==> src/rtl/cmd_sequencer.sv <==
// Layer command sequencer: fetches 6-word commands into a shadow register, validates and issues them to the engines.
// Optional watchdog on the RUN state is enabled by defining CSB_WDT_EN.
module cmd_sequencer #(
    parameter int          CNT_W     = 7,
    parameter int          WDT_W     = 20,
    parameter int unsigned WDT_LIMIT = 32'h000F_FFFF
) (
    input  logic             clk,
    input  logic             rst_n,
    input  logic             op_en,
    input  logic             irq_clr,
    input  logic [CNT_W-1:0] cmd_size,
    input  logic [31:0]      cmd,
    input  logic             cmd_we,
    output logic             cmd_rd_en,
    input  logic             engine_ready,
    output logic             engine_valid,
    output logic             engine_reset,
    output logic [2:0]       op_type,
    output logic             padding,
    output logic [3:0]       stride,
    output logic [7:0]       kernel,
    output logic [15:0]      i_channel,
    output logic [15:0]      o_channel,
    output logic [7:0]       i_side,
    output logic [7:0]       o_side,
    output logic [7:0]       kernel_size,
    output logic [7:0]       stride2,
    output logic [31:0]      weight_start_addr,
    output logic [31:0]      data_start_addr,
    output logic [31:0]      result_start_addr,
    output logic [CNT_W-1:0] done_cmd_count,
    output logic             busy,
    output logic [1:0]       err,
    output logic             irq
);

    typedef enum logic [2:0] {
        S_IDLE,
        S_WAIT,
        S_ISSUE,
        S_RUN,
        S_FINISH,
        S_ERROR
    } state_t;

    state_t state, state_next;

    // Word 0 is kept compacted: {kernel, stride, padding, op_type}
    logic [15:0]      sh_w0;
    logic [31:0]      sh_w1, sh_w2, sh_w3, sh_w4, sh_w5;
    logic             shadow_full;
    logic [2:0]       word_idx;
    logic [CNT_W-1:0] fetched;
    logic [CNT_W-1:0] size_r;
    logic [CNT_W-1:0] done_inc;

    logic fetch_act, last_word, cmd_ok, timeout;
    logic do_start, do_issue, do_bad, do_done, do_wdt, do_clr;

    assign fetch_act = ((state == S_WAIT) || (state == S_ISSUE) || (state == S_RUN))
                       && !shadow_full && (fetched < size_r);
    assign last_word = (word_idx == 3'd5);
    assign cmd_rd_en = fetch_act && !(cmd_we && last_word);
    assign done_inc  = done_cmd_count + CNT_W'(1);
    assign cmd_ok    = ((sh_w0[2:0] == 3'b001) || (sh_w0[2:0] == 3'b100) || (sh_w0[2:0] == 3'b101))
                       && (sh_w0[7:4] != 4'd0);

`ifdef CSB_WDT_EN
    localparam logic [WDT_W-1:0] WDT_LAST = WDT_W'(WDT_LIMIT - 1);
    logic [WDT_W-1:0] wdt;

    // The counter holds the number of RUN cycles already spent on the current command.
    always_ff @(posedge clk or negedge rst_n) begin
        if (!rst_n) begin
            wdt <= '0;
        end else if (do_issue) begin
            wdt <= '0;
        end else if (state == S_RUN) begin
            wdt <= wdt + WDT_W'(1);
        end
    end

    assign timeout = (wdt == WDT_LAST);
`else
    logic [WDT_W-1:0] wdt_unused;
    assign wdt_unused = WDT_W'(WDT_LIMIT);
    assign timeout    = 1'b0;
`endif

    always_comb begin
        state_next = state;
        do_start   = 1'b0;
        do_issue   = 1'b0;
        do_bad     = 1'b0;
        do_done    = 1'b0;
        do_wdt     = 1'b0;
        do_clr     = 1'b0;
        case (state)
            S_IDLE: begin
                if (op_en) begin
                    do_start   = 1'b1;
                    state_next = (cmd_size != '0) ? S_WAIT : S_FINISH;
                end
            end
            S_WAIT: begin
                if (shadow_full) state_next = S_ISSUE;
            end
            S_ISSUE: begin
                if (cmd_ok) begin
                    do_issue   = 1'b1;
                    state_next = S_RUN;
                end else begin
                    do_bad     = 1'b1;
                    state_next = S_ERROR;
                end
            end
            S_RUN: begin
                if (engine_ready) begin
                    do_done = 1'b1;
                    if (done_inc == size_r)  state_next = S_FINISH;
                    else if (shadow_full)    state_next = S_ISSUE;
                    else                     state_next = S_WAIT;
                end else if (timeout) begin
                    do_wdt     = 1'b1;
                    state_next = S_ERROR;
                end
            end
            S_FINISH, S_ERROR: begin
                if (irq_clr) begin
                    do_clr     = 1'b1;
                    state_next = S_IDLE;
                end
            end
            default: state_next = S_IDLE;
        endcase
    end

    always_ff @(posedge clk or negedge rst_n) begin
        if (!rst_n) begin
            state          <= S_IDLE;
            shadow_full    <= 1'b0;
            word_idx       <= 3'd0;
            fetched        <= '0;
            size_r         <= '0;
            done_cmd_count <= '0;
            engine_valid   <= 1'b0;
            engine_reset   <= 1'b1;
            busy           <= 1'b0;
            err            <= 2'b00;
            irq            <= 1'b0;
        end else begin
            state <= state_next;
            if (do_start) begin
                size_r         <= cmd_size;
                fetched        <= '0;
                word_idx       <= 3'd0;
                shadow_full    <= 1'b0;
                done_cmd_count <= '0;
                err            <= 2'b00;
                busy           <= (cmd_size != '0);
                irq            <= (cmd_size == '0);
            end
            if (fetch_act && cmd_we) begin
                if (last_word) begin
                    shadow_full <= 1'b1;
                    word_idx    <= 3'd0;
                    fetched     <= fetched + CNT_W'(1);
                end else begin
                    word_idx <= word_idx + 3'd1;
                end
            end
            if (do_issue) begin
                shadow_full  <= 1'b0;
                engine_valid <= 1'b1;
                engine_reset <= 1'b0;
            end
            if (do_bad) begin
                err  <= 2'b01;
                irq  <= 1'b1;
                busy <= 1'b0;
            end
            if (do_done) begin
                engine_valid   <= 1'b0;
                engine_reset   <= 1'b1;
                done_cmd_count <= done_inc;
                if (state_next == S_FINISH) begin
                    irq  <= 1'b1;
                    busy <= 1'b0;
                end
            end
            if (do_wdt) begin
                engine_valid <= 1'b0;
                engine_reset <= 1'b1;
                err          <= 2'b10;
                irq          <= 1'b1;
                busy         <= 1'b0;
            end
            if (do_clr) begin
                irq            <= 1'b0;
                err            <= 2'b00;
                done_cmd_count <= '0;
                fetched        <= '0;
                word_idx       <= 3'd0;
                shadow_full    <= 1'b0;
            end
        end
    end

    // Shadow words carry no reset; shadow_full alone marks them meaningful.
    always_ff @(posedge clk) begin
        if (fetch_act && cmd_we) begin
            case (word_idx)
                3'd0:    sh_w0 <= {cmd[23:16], cmd[11:8], cmd[4], cmd[2:0]};
                3'd1:    sh_w1 <= cmd;
                3'd2:    sh_w2 <= cmd;
                3'd3:    sh_w3 <= cmd;
                3'd4:    sh_w4 <= cmd;
                default: sh_w5 <= cmd;
            endcase
        end
    end

    always_ff @(posedge clk or negedge rst_n) begin
        if (!rst_n) begin
            op_type           <= 3'd0;
            padding           <= 1'b0;
            stride            <= 4'd0;
            kernel            <= 8'd0;
            i_channel         <= 16'd0;
            o_channel         <= 16'd0;
            i_side            <= 8'd0;
            o_side            <= 8'd0;
            kernel_size       <= 8'd0;
            stride2           <= 8'd0;
            weight_start_addr <= 32'd0;
            data_start_addr   <= 32'd0;
            result_start_addr <= 32'd0;
        end else if (do_issue) begin
            op_type           <= sh_w0[2:0];
            padding           <= sh_w0[3];
            stride            <= sh_w0[7:4];
            kernel            <= sh_w0[15:8];
            i_channel         <= sh_w1[15:0];
            o_channel         <= sh_w1[31:16];
            i_side            <= sh_w2[7:0];
            o_side            <= sh_w2[15:8];
            kernel_size       <= sh_w2[23:16];
            stride2           <= sh_w2[31:24];
            weight_start_addr <= sh_w3;
            data_start_addr   <= sh_w4;
            result_start_addr <= sh_w5;
        end
    end

endmodule

==> config.mk <==
export PLATFORM = asap7
export DESIGN_NAME = cmd_sequencer
export DESIGN_NICKNAME = d
export VERILOG_FILES = /design/src/rtl/cmd_sequencer.sv
export SDC_FILE = /design/constraint.sdc
export NUM_CORES = 1
export LEC_CHECK = 0
export ABC_AREA = 1
export BUFFER_PORTS_ARGS = -buffer_cell BUFx2_ASAP7_75t_R
export CAP_MARGIN = 20
export CORE_MARGIN = 1
export CORE_UTILIZATION = 40
export CORNER = BC
export CTS_CLUSTER_DIAMETER = 50
export DETAILED_ROUTE_END_ITERATION = 8
export PLACE_DENSITY = 0.68
export RECOVER_POWER = 100
export SLEW_MARGIN = 20
export SYNTH_ARGS = -nofsm -noshare
export SYNTH_HDL_FRONTEND = slang
export SYNTH_SLANG_ARGS = --single-unit
export TNS_END_PERCENT = 100
==> constraint.sdc <==
# times in ps, capacitances in fF
create_clock -name clk -period 330 [get_ports clk]
set_clock_uncertainty 10 [all_clocks]
set_input_delay 33 -clock clk [delete_from_list [all_inputs] [get_ports clk]]
set_output_delay 33 -clock clk [all_outputs]
set_load 10 [all_outputs]
==> results of run 1 <==
==> routing by layer <==
layer	part of all wire	vias up	wire [µm]
M7	0	-	0
M6	0	0	0
M5	0.025	0	138
M4	0.087	142	479
M3	0.47	859	2594
M2	0.42	9210	2291
M1	-	6371	-
==> per-stage QoR <==
step	instances	worst slack [ps]	hold slack [ps]	cell area, µm²
finish	2544	19.79	1.723	295.3
global route	2544	9.395	0.1971	295.3
CTS	2544	19.70	0.1005	295.9
detailed placement	2353	35.34	30.06	275.7
global placement	2353	39.07	29.85	275.7
floorplan	1999	79.84	-2.792	257.3
==> worst paths after layout <==
kind | startpoint | to | slack [ps]
setup / recovery | size_r[6] | sh_w4[8] | 20
hold / removal | cmd[4] | sh_w0[3] | 2
setup reg to reg | size_r[6] | sh_w4[8] | 20
hold reg to reg | sh_w2[31] | stride2[7] | 26
max in group asynchronous | rst_n | weight_start_addr[19] | 210
min in group asynchronous | rst_n | engine_reset | 16
==> cell usage in the layout, fill, tap and decap left out, types with 2 or more instances in the layout <==
cell type / count
NAND2x1: 179
XOR2x2: 8
AOI22x1: 2
INVx8: 2
NAND2x2: 4
AOI21x1: 15
NOR2x1: 214
BUFx2: 404
AO21x1: 272
OR2x2: 2
XNOR2x2: 5
TIEHIx1: 209
DFFHQNx1: 176
BUFx6f: 7
NAND3x1: 53
INVx4: 4
NOR2x2: 3
DFFASRHQNx1: 209
AND2x2: 10
CKINVDCx8: 2
OA21x2: 4
BUFx3: 12
INVx1: 356
OA211x2: 2
AND3x1: 13
BUFx16f: 18
INVx2: 4
BUFx12: 2
INVx3: 2
AO32x1: 6
OAI21x1: 144
NOR3x1: 5
BUFx8: 4
==> sequential cells by signal, summed over array words and instances (netlist names), 4 cells and up <==
name               count
sh_w5                 32
kernel_size            8
data_start_addr       32
result_start_addr     32
fetched                7
sh_w4                 32
i_side                 8
o_channel             16
size_r                 7
kernel                 8
sh_w3                 32
stride2                8
sh_w1                 32
o_side                 8
stride                 4
sh_w2                 32
sh_w0                 16
i_channel             16
done_cmd_count         7
weight_start_addr     32
==> synth_stat cells, drive strengths merged, types with 6 or more instances <==
| cell | n | area (µm²) |
|---|---|---|
| AO32 | 6 | 0.6998 |
| NOR2 | 217 | 19.10 |
| AND2 | 10 | 0.8748 |
| INV | 358 | 15.70 |
| AO21 | 272 | 23.79 |
| AND3 | 13 | 1.137 |
| NAND2 | 183 | 16.30 |
| BUF | 98 | 7.800 |
| AOI21 | 15 | 1.750 |
| NAND3 | 54 | 8.792 |
| XOR2 | 8 | 1.283 |
| OAI21 | 144 | 16.80 |
| DFFASRHQN | 209 | 79.23 |
| XNOR2 | 6 | 0.9769 |
| DFFHQN | 176 | 51.32 |
==> power by group through the flow <==
stage               clock (mW)  sequential (mW)  combinational [mW]
floorplan                    0             3.26                3.61
global placement             0             3.34                4.19
detailed placement           0             3.35                4.22
CTS                       1.34             3.30                4.31
global route              1.39             3.33                4.45
finish                    1.33             3.29                4.27
==> worst register-to-register path: stages, from the launching register on <==
cell         delay, ps
DFFASRHQNx1         63
XNOR2x1             27
NAND2x1             14
NOR2x1              11
NAND2x1             14
NAND3x2             24
INVx2               22
BUFx2               55
AO21x1              45
OAI21x1              7
==> cell type report <==
class / instances / area, µm²
clock inverters: 13 / 1.662
multi-input cells: 948 / 94.01
inverters: 358 / 15.69
flip-flops and latches: 385 / 130.5
tie cells: 210 / 9.185
well taps: 182 / 5.307
clock buffers: 25 / 7.377
repair buffers: 423 / 31.52
fillers: 3028 / 315.0
==> cells by family after synthesis <==
family,count (synthesis)
AO/OA/AOI/OAI,447
XOR/XNOR,14
buffers and inverters,456
flip-flops,385
other,2
AND/OR/NAND/NOR,487
==> reports/metrics.csv, run 1 <==
stage;metric;value;unit
status;outcome;complete, no violations;
final_layout;fin nets;2392;
synthesis;Adder-Cell Fraction of Synth Area;0;
synthesis;sequential area share after synthesis;0.5261;
setup_path;CP max FO;42;
pwr;clock power share;0.149;
pwr;total power;8.894;mW
synthesis;largest family of logic cells by synthesized area;simple AND/OR/NAND/NOR gates;
routing;drt initial violations;410;
final_layout;Area Growth Syn to Fin;19.00;%
pwr;Seq pwr share;0.370;
timing;Slew Limit Fails;0;
timing;minimum clock period;310.2;ps
synthesis;dominant synthesized flop cell;DFFASRHQNx1;
setup_path;CP endpoint kind;register;
timing;Slew @ Worst Pin;255.4;ps
grt;grt M3 use;0.1769;
routing;vias per std cell;6.518;
hold_path;Hold Path Class;in -> reg;
timing;slew margin rel.;0.2020;
grt;grt total ovfl;0;
floorplanning;I/O pin count;235;
synthesis;simple logic cell fraction of the synthesized area;0.1914;
timing;Sum Neg Setup Slack;0;ps
placed_design;PortBufs;233;
flow_run;max-cap violations;0;
synthesis;ys async rst share;0.5429;
clock_network;Clock Latency Late Sink;73;ps
grt;GRT Overall Usage;0.09072;
timing;Final setup viols;0;
placed_design;Final GP Congestion;0.5632;
synthesis;unique cell type count in the Yosys netlist;35;
hold_path;Hold Path Depth;5;
routing;1st-pass router iterations;4;
grt;M4 GRT Util;0.02008;
pwr;Cell Pwr Density;30120;nW/µm²
setup_path;worst stage delay on the critical path;63;ps
grt;M2 usage in global routing;0.2318;
clock_network;total CTS buffers;21;
clock_network;clock-pin slew on the worst setup and hold paths;16;ps
setup_path;R2R cell count;9;
floorplanning;Die H;26.91;µm
timing;Max Freq;3224;MHz
timing;unrepaired setup endpoints after global routing;false;
synthesis;flops & latches, synth;385;
setup_path;Crit. path cell count;9;
grt;maximum number of pins on one net before global-route repair;89;
routing;Post-Route WL;5.503;mm
setup_path;worst path bufs/invs;2;
clock_network;CTS tree;done;
floorplanning;Core Footprint;610.3;µm²
synthesis;xor and xnor area share after synthesis;0.009107;
floorplanning;# rows;91;
synthesis;warnings from Yosys;1;
clock_network;hold-fix buffers at CTS;153;
pwr;Gate power share;0.480;
clock_network;cts repair resizes;0;
final_layout;share of cells above drive strength 1;0.2125;
grt;GR peak layer;M2;
floorplanning;Starting Density;0.4066;
routing;Antenna Nets Post-Route;0;
timing;Hold Violations, Final;0;
pwr;Leak;151.9;nW
synthesis;post-synthesis compound-gate area fraction;0.1783;
synthesis;Cells after Synth;1791;
pwr;sw frac;0.4494;
final_layout;final core occ;0.4839;
grt;vias in the first global route;15472;
clock_network;CTS root buf;BUFx8;
final_layout;n_diodes;0;
placed_design;DP Wirelength;3.951;mm
pwr;cell internal pwr;4.897;mW
clock_network;clock sinks;385;
routing;via count;16582;
pwr;Psw;3.997;mW
setup_path;crit path cell chain;XNOR2x1, NAND2x1, NOR2x1, NAND2x1, NAND3x2, INVx2, BUFx2, AO21x1, OAI21x1;
grt;global-route wire length before repair;8.524;mm
setup_path;most used cell, CP;NAND2x1;
pwr;worst vdd ir;7561;µV
floorplanning;Die W;26.91;µm
routing;DR WL/cell;2.163;µm
clock_network;CTS H-tree depth;1;
clock_network;Post-CTS Setup Repair Bufs;0;
setup_path;Startpoint Class;register;
setup_path;Critical Path Slowest Stage Cell;DFFASRHQNx1;
clock_network;maximum clock path buffer count;3;
setup_path;Top Family by Delay on Critical Path;buffers and inverters;
setup_path;WP data required;374;ps
setup_path;WS Path Type;reg -> reg;
synthesis;Syn Area/Cell;0.1386;µm²
floorplanning;die area;724.0;µm²
timing;period utilization;0.9400;
setup_path;CP arrival;354;ps
routing;DR DRC count;0;
synthesis;Cell Area, Synth;248.2;µm²
(Power assumes the default switching activity.)
==> inputs of run 2 (changes only) <==
- CORE_UTILIZATION: 40 -> 47
- PLACE_DENSITY: 0.68 -> 0.76
- clock period: 330 -> 340 ps (I/O delays scaled with it)
==> run 2 against run 1 <==
Net effect:
- routed wire length shrank 3.4%
- final cell count shrank 0.83%
- design area shrank 0.38%
- clock power shrank 5%
- worst hold slack lost 0.32 ps
- non-clock buffer count shrank 7
- sequential share of layout area grew 0.17 points
- critical path depth grew 1
- highest routed layer unchanged
- global-route usage grew 1.1 points
- total power shrank 3.1%
==> reports/metrics.csv, run 2 (synthesis results as in run 1) <==
stage;metric;value;unit
timing;unrepaired setup endpoints after global routing;false;
clock_network;Clock Latency Late Sink;74;ps
setup_path;WS Path Type;reg -> reg;
placed_design;placed cell count;2337;
setup_path;WP data required;385;ps
hold_path;Hold Path Depth;5;
routing;Post-Route WL;5.316;mm
timing;Max Freq;3088;MHz
setup_path;Startpoint Class;register;
grt;GRT Overall Usage;0.1017;
floorplanning;Starting Density;0.4768;
final_layout;n_diodes;0;
grt;vias in the first global route;15238;
grt;grt M3 use;0.2079;
routing;DR WL/cell;2.107;µm
final_layout;commonest non-fill, non-tap cell in the layout;BUFx2;
final_layout;Fillers;2474;
timing;Slew Limit Fails;0;
routing;drt initial violations;478;
pwr;worst vdd ir;8394;µV
status;outcome;complete, no violations;
final_layout;Area Growth Syn to Fin;18.55;%
timing;worst hold slack;1.402;ps
grt;M2 usage in global routing;0.2492;
floorplanning;Die H;24.98;µm
clock_network;clock-pin slew on the worst setup and hold paths;16;ps
clock_network;Post-CTS Setup Repair Bufs;0;
placed_design;dpl ws;29.00;ps
routing;vias per std cell;6.598;
clock_network;maximum clock path buffer count;3;
clock_network;clock sinks;385;
setup_path;reg2reg end;sh_w3[25];
final_layout;commonest cells after routing, fill and taps aside;BUFx2, INVx1, AO21x1, NOR2x1;
setup_path;Reg2Reg Setup Slack;16;ps
floorplanning;die area;623.9;µm²
final_layout;fin nets;2385;
timing;minimum clock period;323.9;ps
hold_path;Hold Path End;sh_w2[1];
final_layout;share of cells above drive strength 1;0.2089;
placed_design;DP Wirelength;3.795;mm
timing;period utilization;0.9526;
clock_network;total CTS buffers;21;
grt;M4 GRT Util;0.02409;
final_layout;final core occ;0.5652;
grt;maximum number of pins on one net before global-route repair;88;
routing;via count;16648;
floorplanning;Core Footprint;520.5;µm²
grt;grt total ovfl;0;
routing;DR WL M4;609;µm
timing;Final setup viols;0;
setup_path;CP endpoint kind;register;
hold_path;hold_sp;cmd[1];
timing;Sum Neg Setup Slack;0;ps
floorplanning;# rows;84;
placed_design;Final GP Congestion;0.5696;
clock_network;CTS root buf;BUFx8;
timing;Slew @ Worst Pin;245.8;ps
hold_path;Hold Path Class;in -> reg;
placed_design;PortBufs;233;
setup_path;CP max FO;20;
clock_network;CTS H-tree depth;1;
clock_network;CTS tree;done;
floorplanning;I/O pin count;235;
setup_path;R2R cell count;10;
setup_path;reg-to-reg startpoint;size_r[6];
final_layout;fin cells;2523;
pwr;Leak;151.5;nW
setup_path;CP arrival;368;ps
floorplanning;Die W;24.98;µm
routing;1st-pass router iterations;4;
pwr;Cell Pwr Density;29290;nW/µm²
timing;Hold Violations, Final;0;
routing;Antenna Nets Post-Route;0;
flow_run;max-cap violations;0;
routing;DR DRC count;0;
grt;global-route wire length before repair;8.185;mm
timing;slew margin rel.;0.2320;
grt;GR peak layer;M2;
routing;WL M2;2.005;mm
routing;M3 wire len;2.579;mm
timing;fin worst setup slack;16.12;ps
## run 2: what timing repair did
action,in CTS,in global routing
gates resized for setup,0,0
endpoints found under the hold margin,258,2
hold buffers,147,1
## run 2: how the worst max path moves through the flow
stage | startpoint | end | slack (ps)
6_report | size_r[6] | sh_w3[25] | 16
5_1_grt | size_r[6] | sh_w3[25] | 7
4_1_cts | size_r[6] | sh_w1[2] | 21
3_5_place_dp | size_r[6] | sh_w1[9] | 29
3_3_place_gp | size_r[6] | sh_w1[5] | 34
2_1_floorplan | size_r[1] | sh_w1[24] | 90
## run 2: layer usage
metal  vias to the layer above  part of all wire
M1                        6357                 -
M2                        9170              0.38
M3                         978              0.49
M4                         143              0.11
M5                           0             0.023
M6                           0                 0
M7                           -                 0
## run 2: critical path, cell delays in order (launching register included)
cell and delay [ps]:
DFFASRHQNx1 63, XNOR2x1 27, NAND2x1 14, NOR2x1 11
NAND2x1 14, NAND3x2 23, INVx2 26, NAND2x2 40
BUFx3 39, NAND2x1 14, OAI21x1 8
## run 2: report_power, final
part | total, mW | internal (mW) | switching (mW)
clock | 1.27 | 0.650 | 0.620
sequential | 3.21 | 2.75 | 0.454
combinational | 4.14 | 1.36 | 2.78
total | 8.62 | 4.76 | 3.85
## run 2: through the flow
step                      total power [mW]  instance area (µm²)
after CTS                            8.656                295.2
after global routing                 8.870                294.2
after floorplan                      6.665                257.3
final                                8.616                294.2
after global placement               7.301                275.7
after detailed placement             7.340                275.7
## run 2: final cells by class
cell class              instances  area [µm²]  area share
tie cells                     210       9.185     0.03122
clock inverters                 8       1.050    0.003568
well taps                     168       4.899     0.01665
inverters                     358       15.69     0.05333
flip-flops and latches        385       130.5      0.4438
multi-input cells             948       93.84      0.3190
repair buffers                416       31.26      0.1063
clock buffers                  30       7.713     0.02622
==> inputs of run 3 (changes only) <==
- BUFFER_PORTS_ARGS: -buffer_cell BUFx2_ASAP7_75t_R -> -buffer_cell BUFx3_ASAP7_75t_R
- CORE_UTILIZATION: 47 -> 50
- PLACE_DENSITY: 0.76 -> 0.8
==> run 3 against run 2 <==
Net effect:
- design area up 0.13%
- sequential power about the same
- worst hold slack worse by 0.71 ps
- count of clock-buffer cells in the layout down 5
- combinational power about the same
- routed wire length up 0.45%
- core utilization up 3.3 points
- die area down 5.5%
- non-clock buffer count down 2
==> reports/metrics.csv, run 3 (synthesis results as in run 1) <==
stage;metric;value;unit
clock_network;CTS root buf;BUFx8;
grt;vias in the first global route;15511;
setup_path;CP endpoint kind;register;
timing;worst hold slack;0.6951;ps
clock_network;CTS H-tree depth;1;
placed_design;Final GP Congestion;0.5741;
timing;Sum Neg Setup Slack;0;ps
floorplanning;Core Footprint;492.6;µm²
routing;DR WL/cell;2.123;µm
clock_network;CTS tree;done;
placed_design;PortBufs;233;
pwr;Seq pwr share;0.372;
final_layout;Area Growth Syn to Fin;18.71;%
setup_path;CP arrival;366;ps
routing;Antenna Nets Post-Route;0;
setup_path;Setup crit end;sh_w2[14];
timing;unrepaired setup endpoints after global routing;false;
floorplanning;Starting Density;0.5038;
setup_path;CP max FO;44;
final_layout;post-route cell area;294.6;µm²
routing;via count;16644;
clock_network;clock sinks;385;
floorplanning;Die H;24.28;µm
setup_path;Reg2Reg Setup Slack;22;ps
setup_path;reg-to-reg startpoint;size_r[6];
pwr;Cell Pwr Density;29150;nW/µm²
status;outcome;complete, no violations;
timing;Slew @ Worst Pin;217.3;ps
clock_network;Clock Latency Late Sink;71;ps
routing;M3 wire len;2.672;mm
floorplanning;# rows;82;
floorplanning;die area;589.4;µm²
timing;Max Freq;3150;MHz
setup_path;worst stage delay on the critical path;64;ps
setup_path;crit path cell chain;XNOR2x1, NAND2x1, NOR2x1, NAND2x1, NAND3x2, NOR2x1, BUFx24, NAND3x1, BUFx2, NAND2x1;
timing;Slew Limit Fails;0;
pwr;Psw;3.854;mW
routing;drt initial violations;375;
final_layout;commonest non-fill, non-tap cell in the layout;INVx1;
final_layout;fin nets;2382;
timing;fin worst setup slack;22.49;ps
setup_path;Startpoint Class;register;
pwr;sw frac;0.4488;
clock_network;maximum clock path buffer count;3;
pwr;total power;8.588;mW
floorplanning;I/O pin count;235;
timing;Final setup viols;0;
placed_design;Post-Place Cell Area;278.9;µm²
setup_path;Critical Path Slowest Stage Cell;DFFASRHQNx1;
hold_path;Hold Path Class;in -> reg;
flow_run;max-cap violations;0;
routing;WL M2;1.940;mm
timing;minimum clock period;317.5;ps
final_layout;commonest cells after routing, fill and taps aside;INVx1, BUFx2, AO21x1, NOR2x1;
pwr;cell internal pwr;4.734;mW
placed_design;DP Wirelength;3.796;mm
routing;1st-pass router iterations;4;
setup_path;R2R cell count;10;
clock_network;cts repair resizes;0;
grt;grt total ovfl;0;
placed_design;dpl ws;44.42;ps
routing;DR DRC count;0;
setup_path;WS Path Type;reg -> reg;
clock_network;clock-pin slew on the worst setup and hold paths;17;ps
final_layout;share of cells above drive strength 1;0.2080;
routing;vias per std cell;6.618;
grt;global-route wire length before repair;8.278;mm
setup_path;WP data required;389;ps
grt;maximum number of pins on one net before global-route repair;85;
timing;slew margin rel.;0.3208;
setup_path;reg2reg end;sh_w2[14];
floorplanning;Die W;24.28;µm
timing;Hold Violations, Final;0;
pwr;worst vdd ir;11480;µV
pwr;clock power share;0.143;
grt;GRT Overall Usage;0.1085;
timing;period utilization;0.9339;
clock_network;total CTS buffers;20;
final_layout;n_diodes;0;
pwr;Gate power share;0.485;
setup_path;most used cell, CP;NAND2x1;
setup_path;crit path launch;size_r[6];
routing;Post-Route WL;5.340;mm
routing;DR WL M4;603;µm
pwr;Leak;152.6;nW
==> run 3: changes by cell type in the layout (fill, tap and decap cells not counted), sizes merged <==
| cell | previous run | this run |
|---|---|---|
| BUF | 446 | 439 |
| INV | 365 | 368 |
==> run 3: worst min path at each step <==
stage                           start      endpoint  slack [ps]  cells past startpoint
after global routing      cmd_size[4]     size_r[4]        0.08                      5
after CTS                 cmd_size[4]     size_r[4]        0.04                      5
after global placement            irq           irq          29                      1
after detailed placement          irq           irq          29                      1
final                          cmd[4]      sh_w0[3]         0.7                      5
after floorplan                 rst_n  engine_reset          -2                      0
==> run 3: timing repair <==
item / 4_1_cts / 5_1_grt
setup buffers: 0 / 0
endpoints found under the hold margin: 252 / 0
setup endpoints to repair: 0 / 0
hold buffers: 148 / 0
==> run 3: metal layers <==
layer | part of all wire | global-route usage | vias to the layer above
M1 | - | - | 6350
M2 | 0.36 | 0.2597 | 9097
M3 | 0.50 | 0.2269 | 1047
M4 | 0.11 | 0.02502 | 150
M5 | 0.023 | 0.01849 | 0
M6 | 0 | 0 | 0
M7 | 0 | 0 | -
==> run 3: layout make-up <==
type,count,area [µm²]
Sequential cell,385,130.5
Fill cell,2463,198.0
Clock buffer,25,7.013
Tie cell,210,9.185
Timing Repair Buffer,414,32.21
Clock inverter,11,1.254
Tap cell,164,4.782
Multi-Input combinational cell,948,93.90
Inverter,358,15.69
==> run 3: per-stage QoR <==
step | util | instances
2_1_floorplan | - | 1999
3_3_place_gp | 0.5663 | 2331
3_5_place_dp | 0.5663 | 2331
4_1_cts | 0.6050 | 2515
5_1_grt | 0.5980 | 2515
6_report | 0.5980 | 2515
==> run 3: critical path, delay by kind of cell (launching register included) <==
kind | cells | cell delay [ps]
DFF | 1 | 64
and+or+nand+nor | 7 | 133
xor gates and xnor gates | 1 | 26
buffers and inverters | 2 | 57
==> run 3: power by group through the flow <==
stage | sequential, mW | combinational (mW) | clock, mW
2_1_floorplan | 3.16 | 3.50 | 0
3_3_place_gp | 3.24 | 4.20 | 0
3_5_place_dp | 3.25 | 4.25 | 0
4_1_cts | 3.20 | 4.33 | 1.23
5_1_grt | 3.23 | 4.32 | 1.27
6_report | 3.20 | 4.16 | 1.22
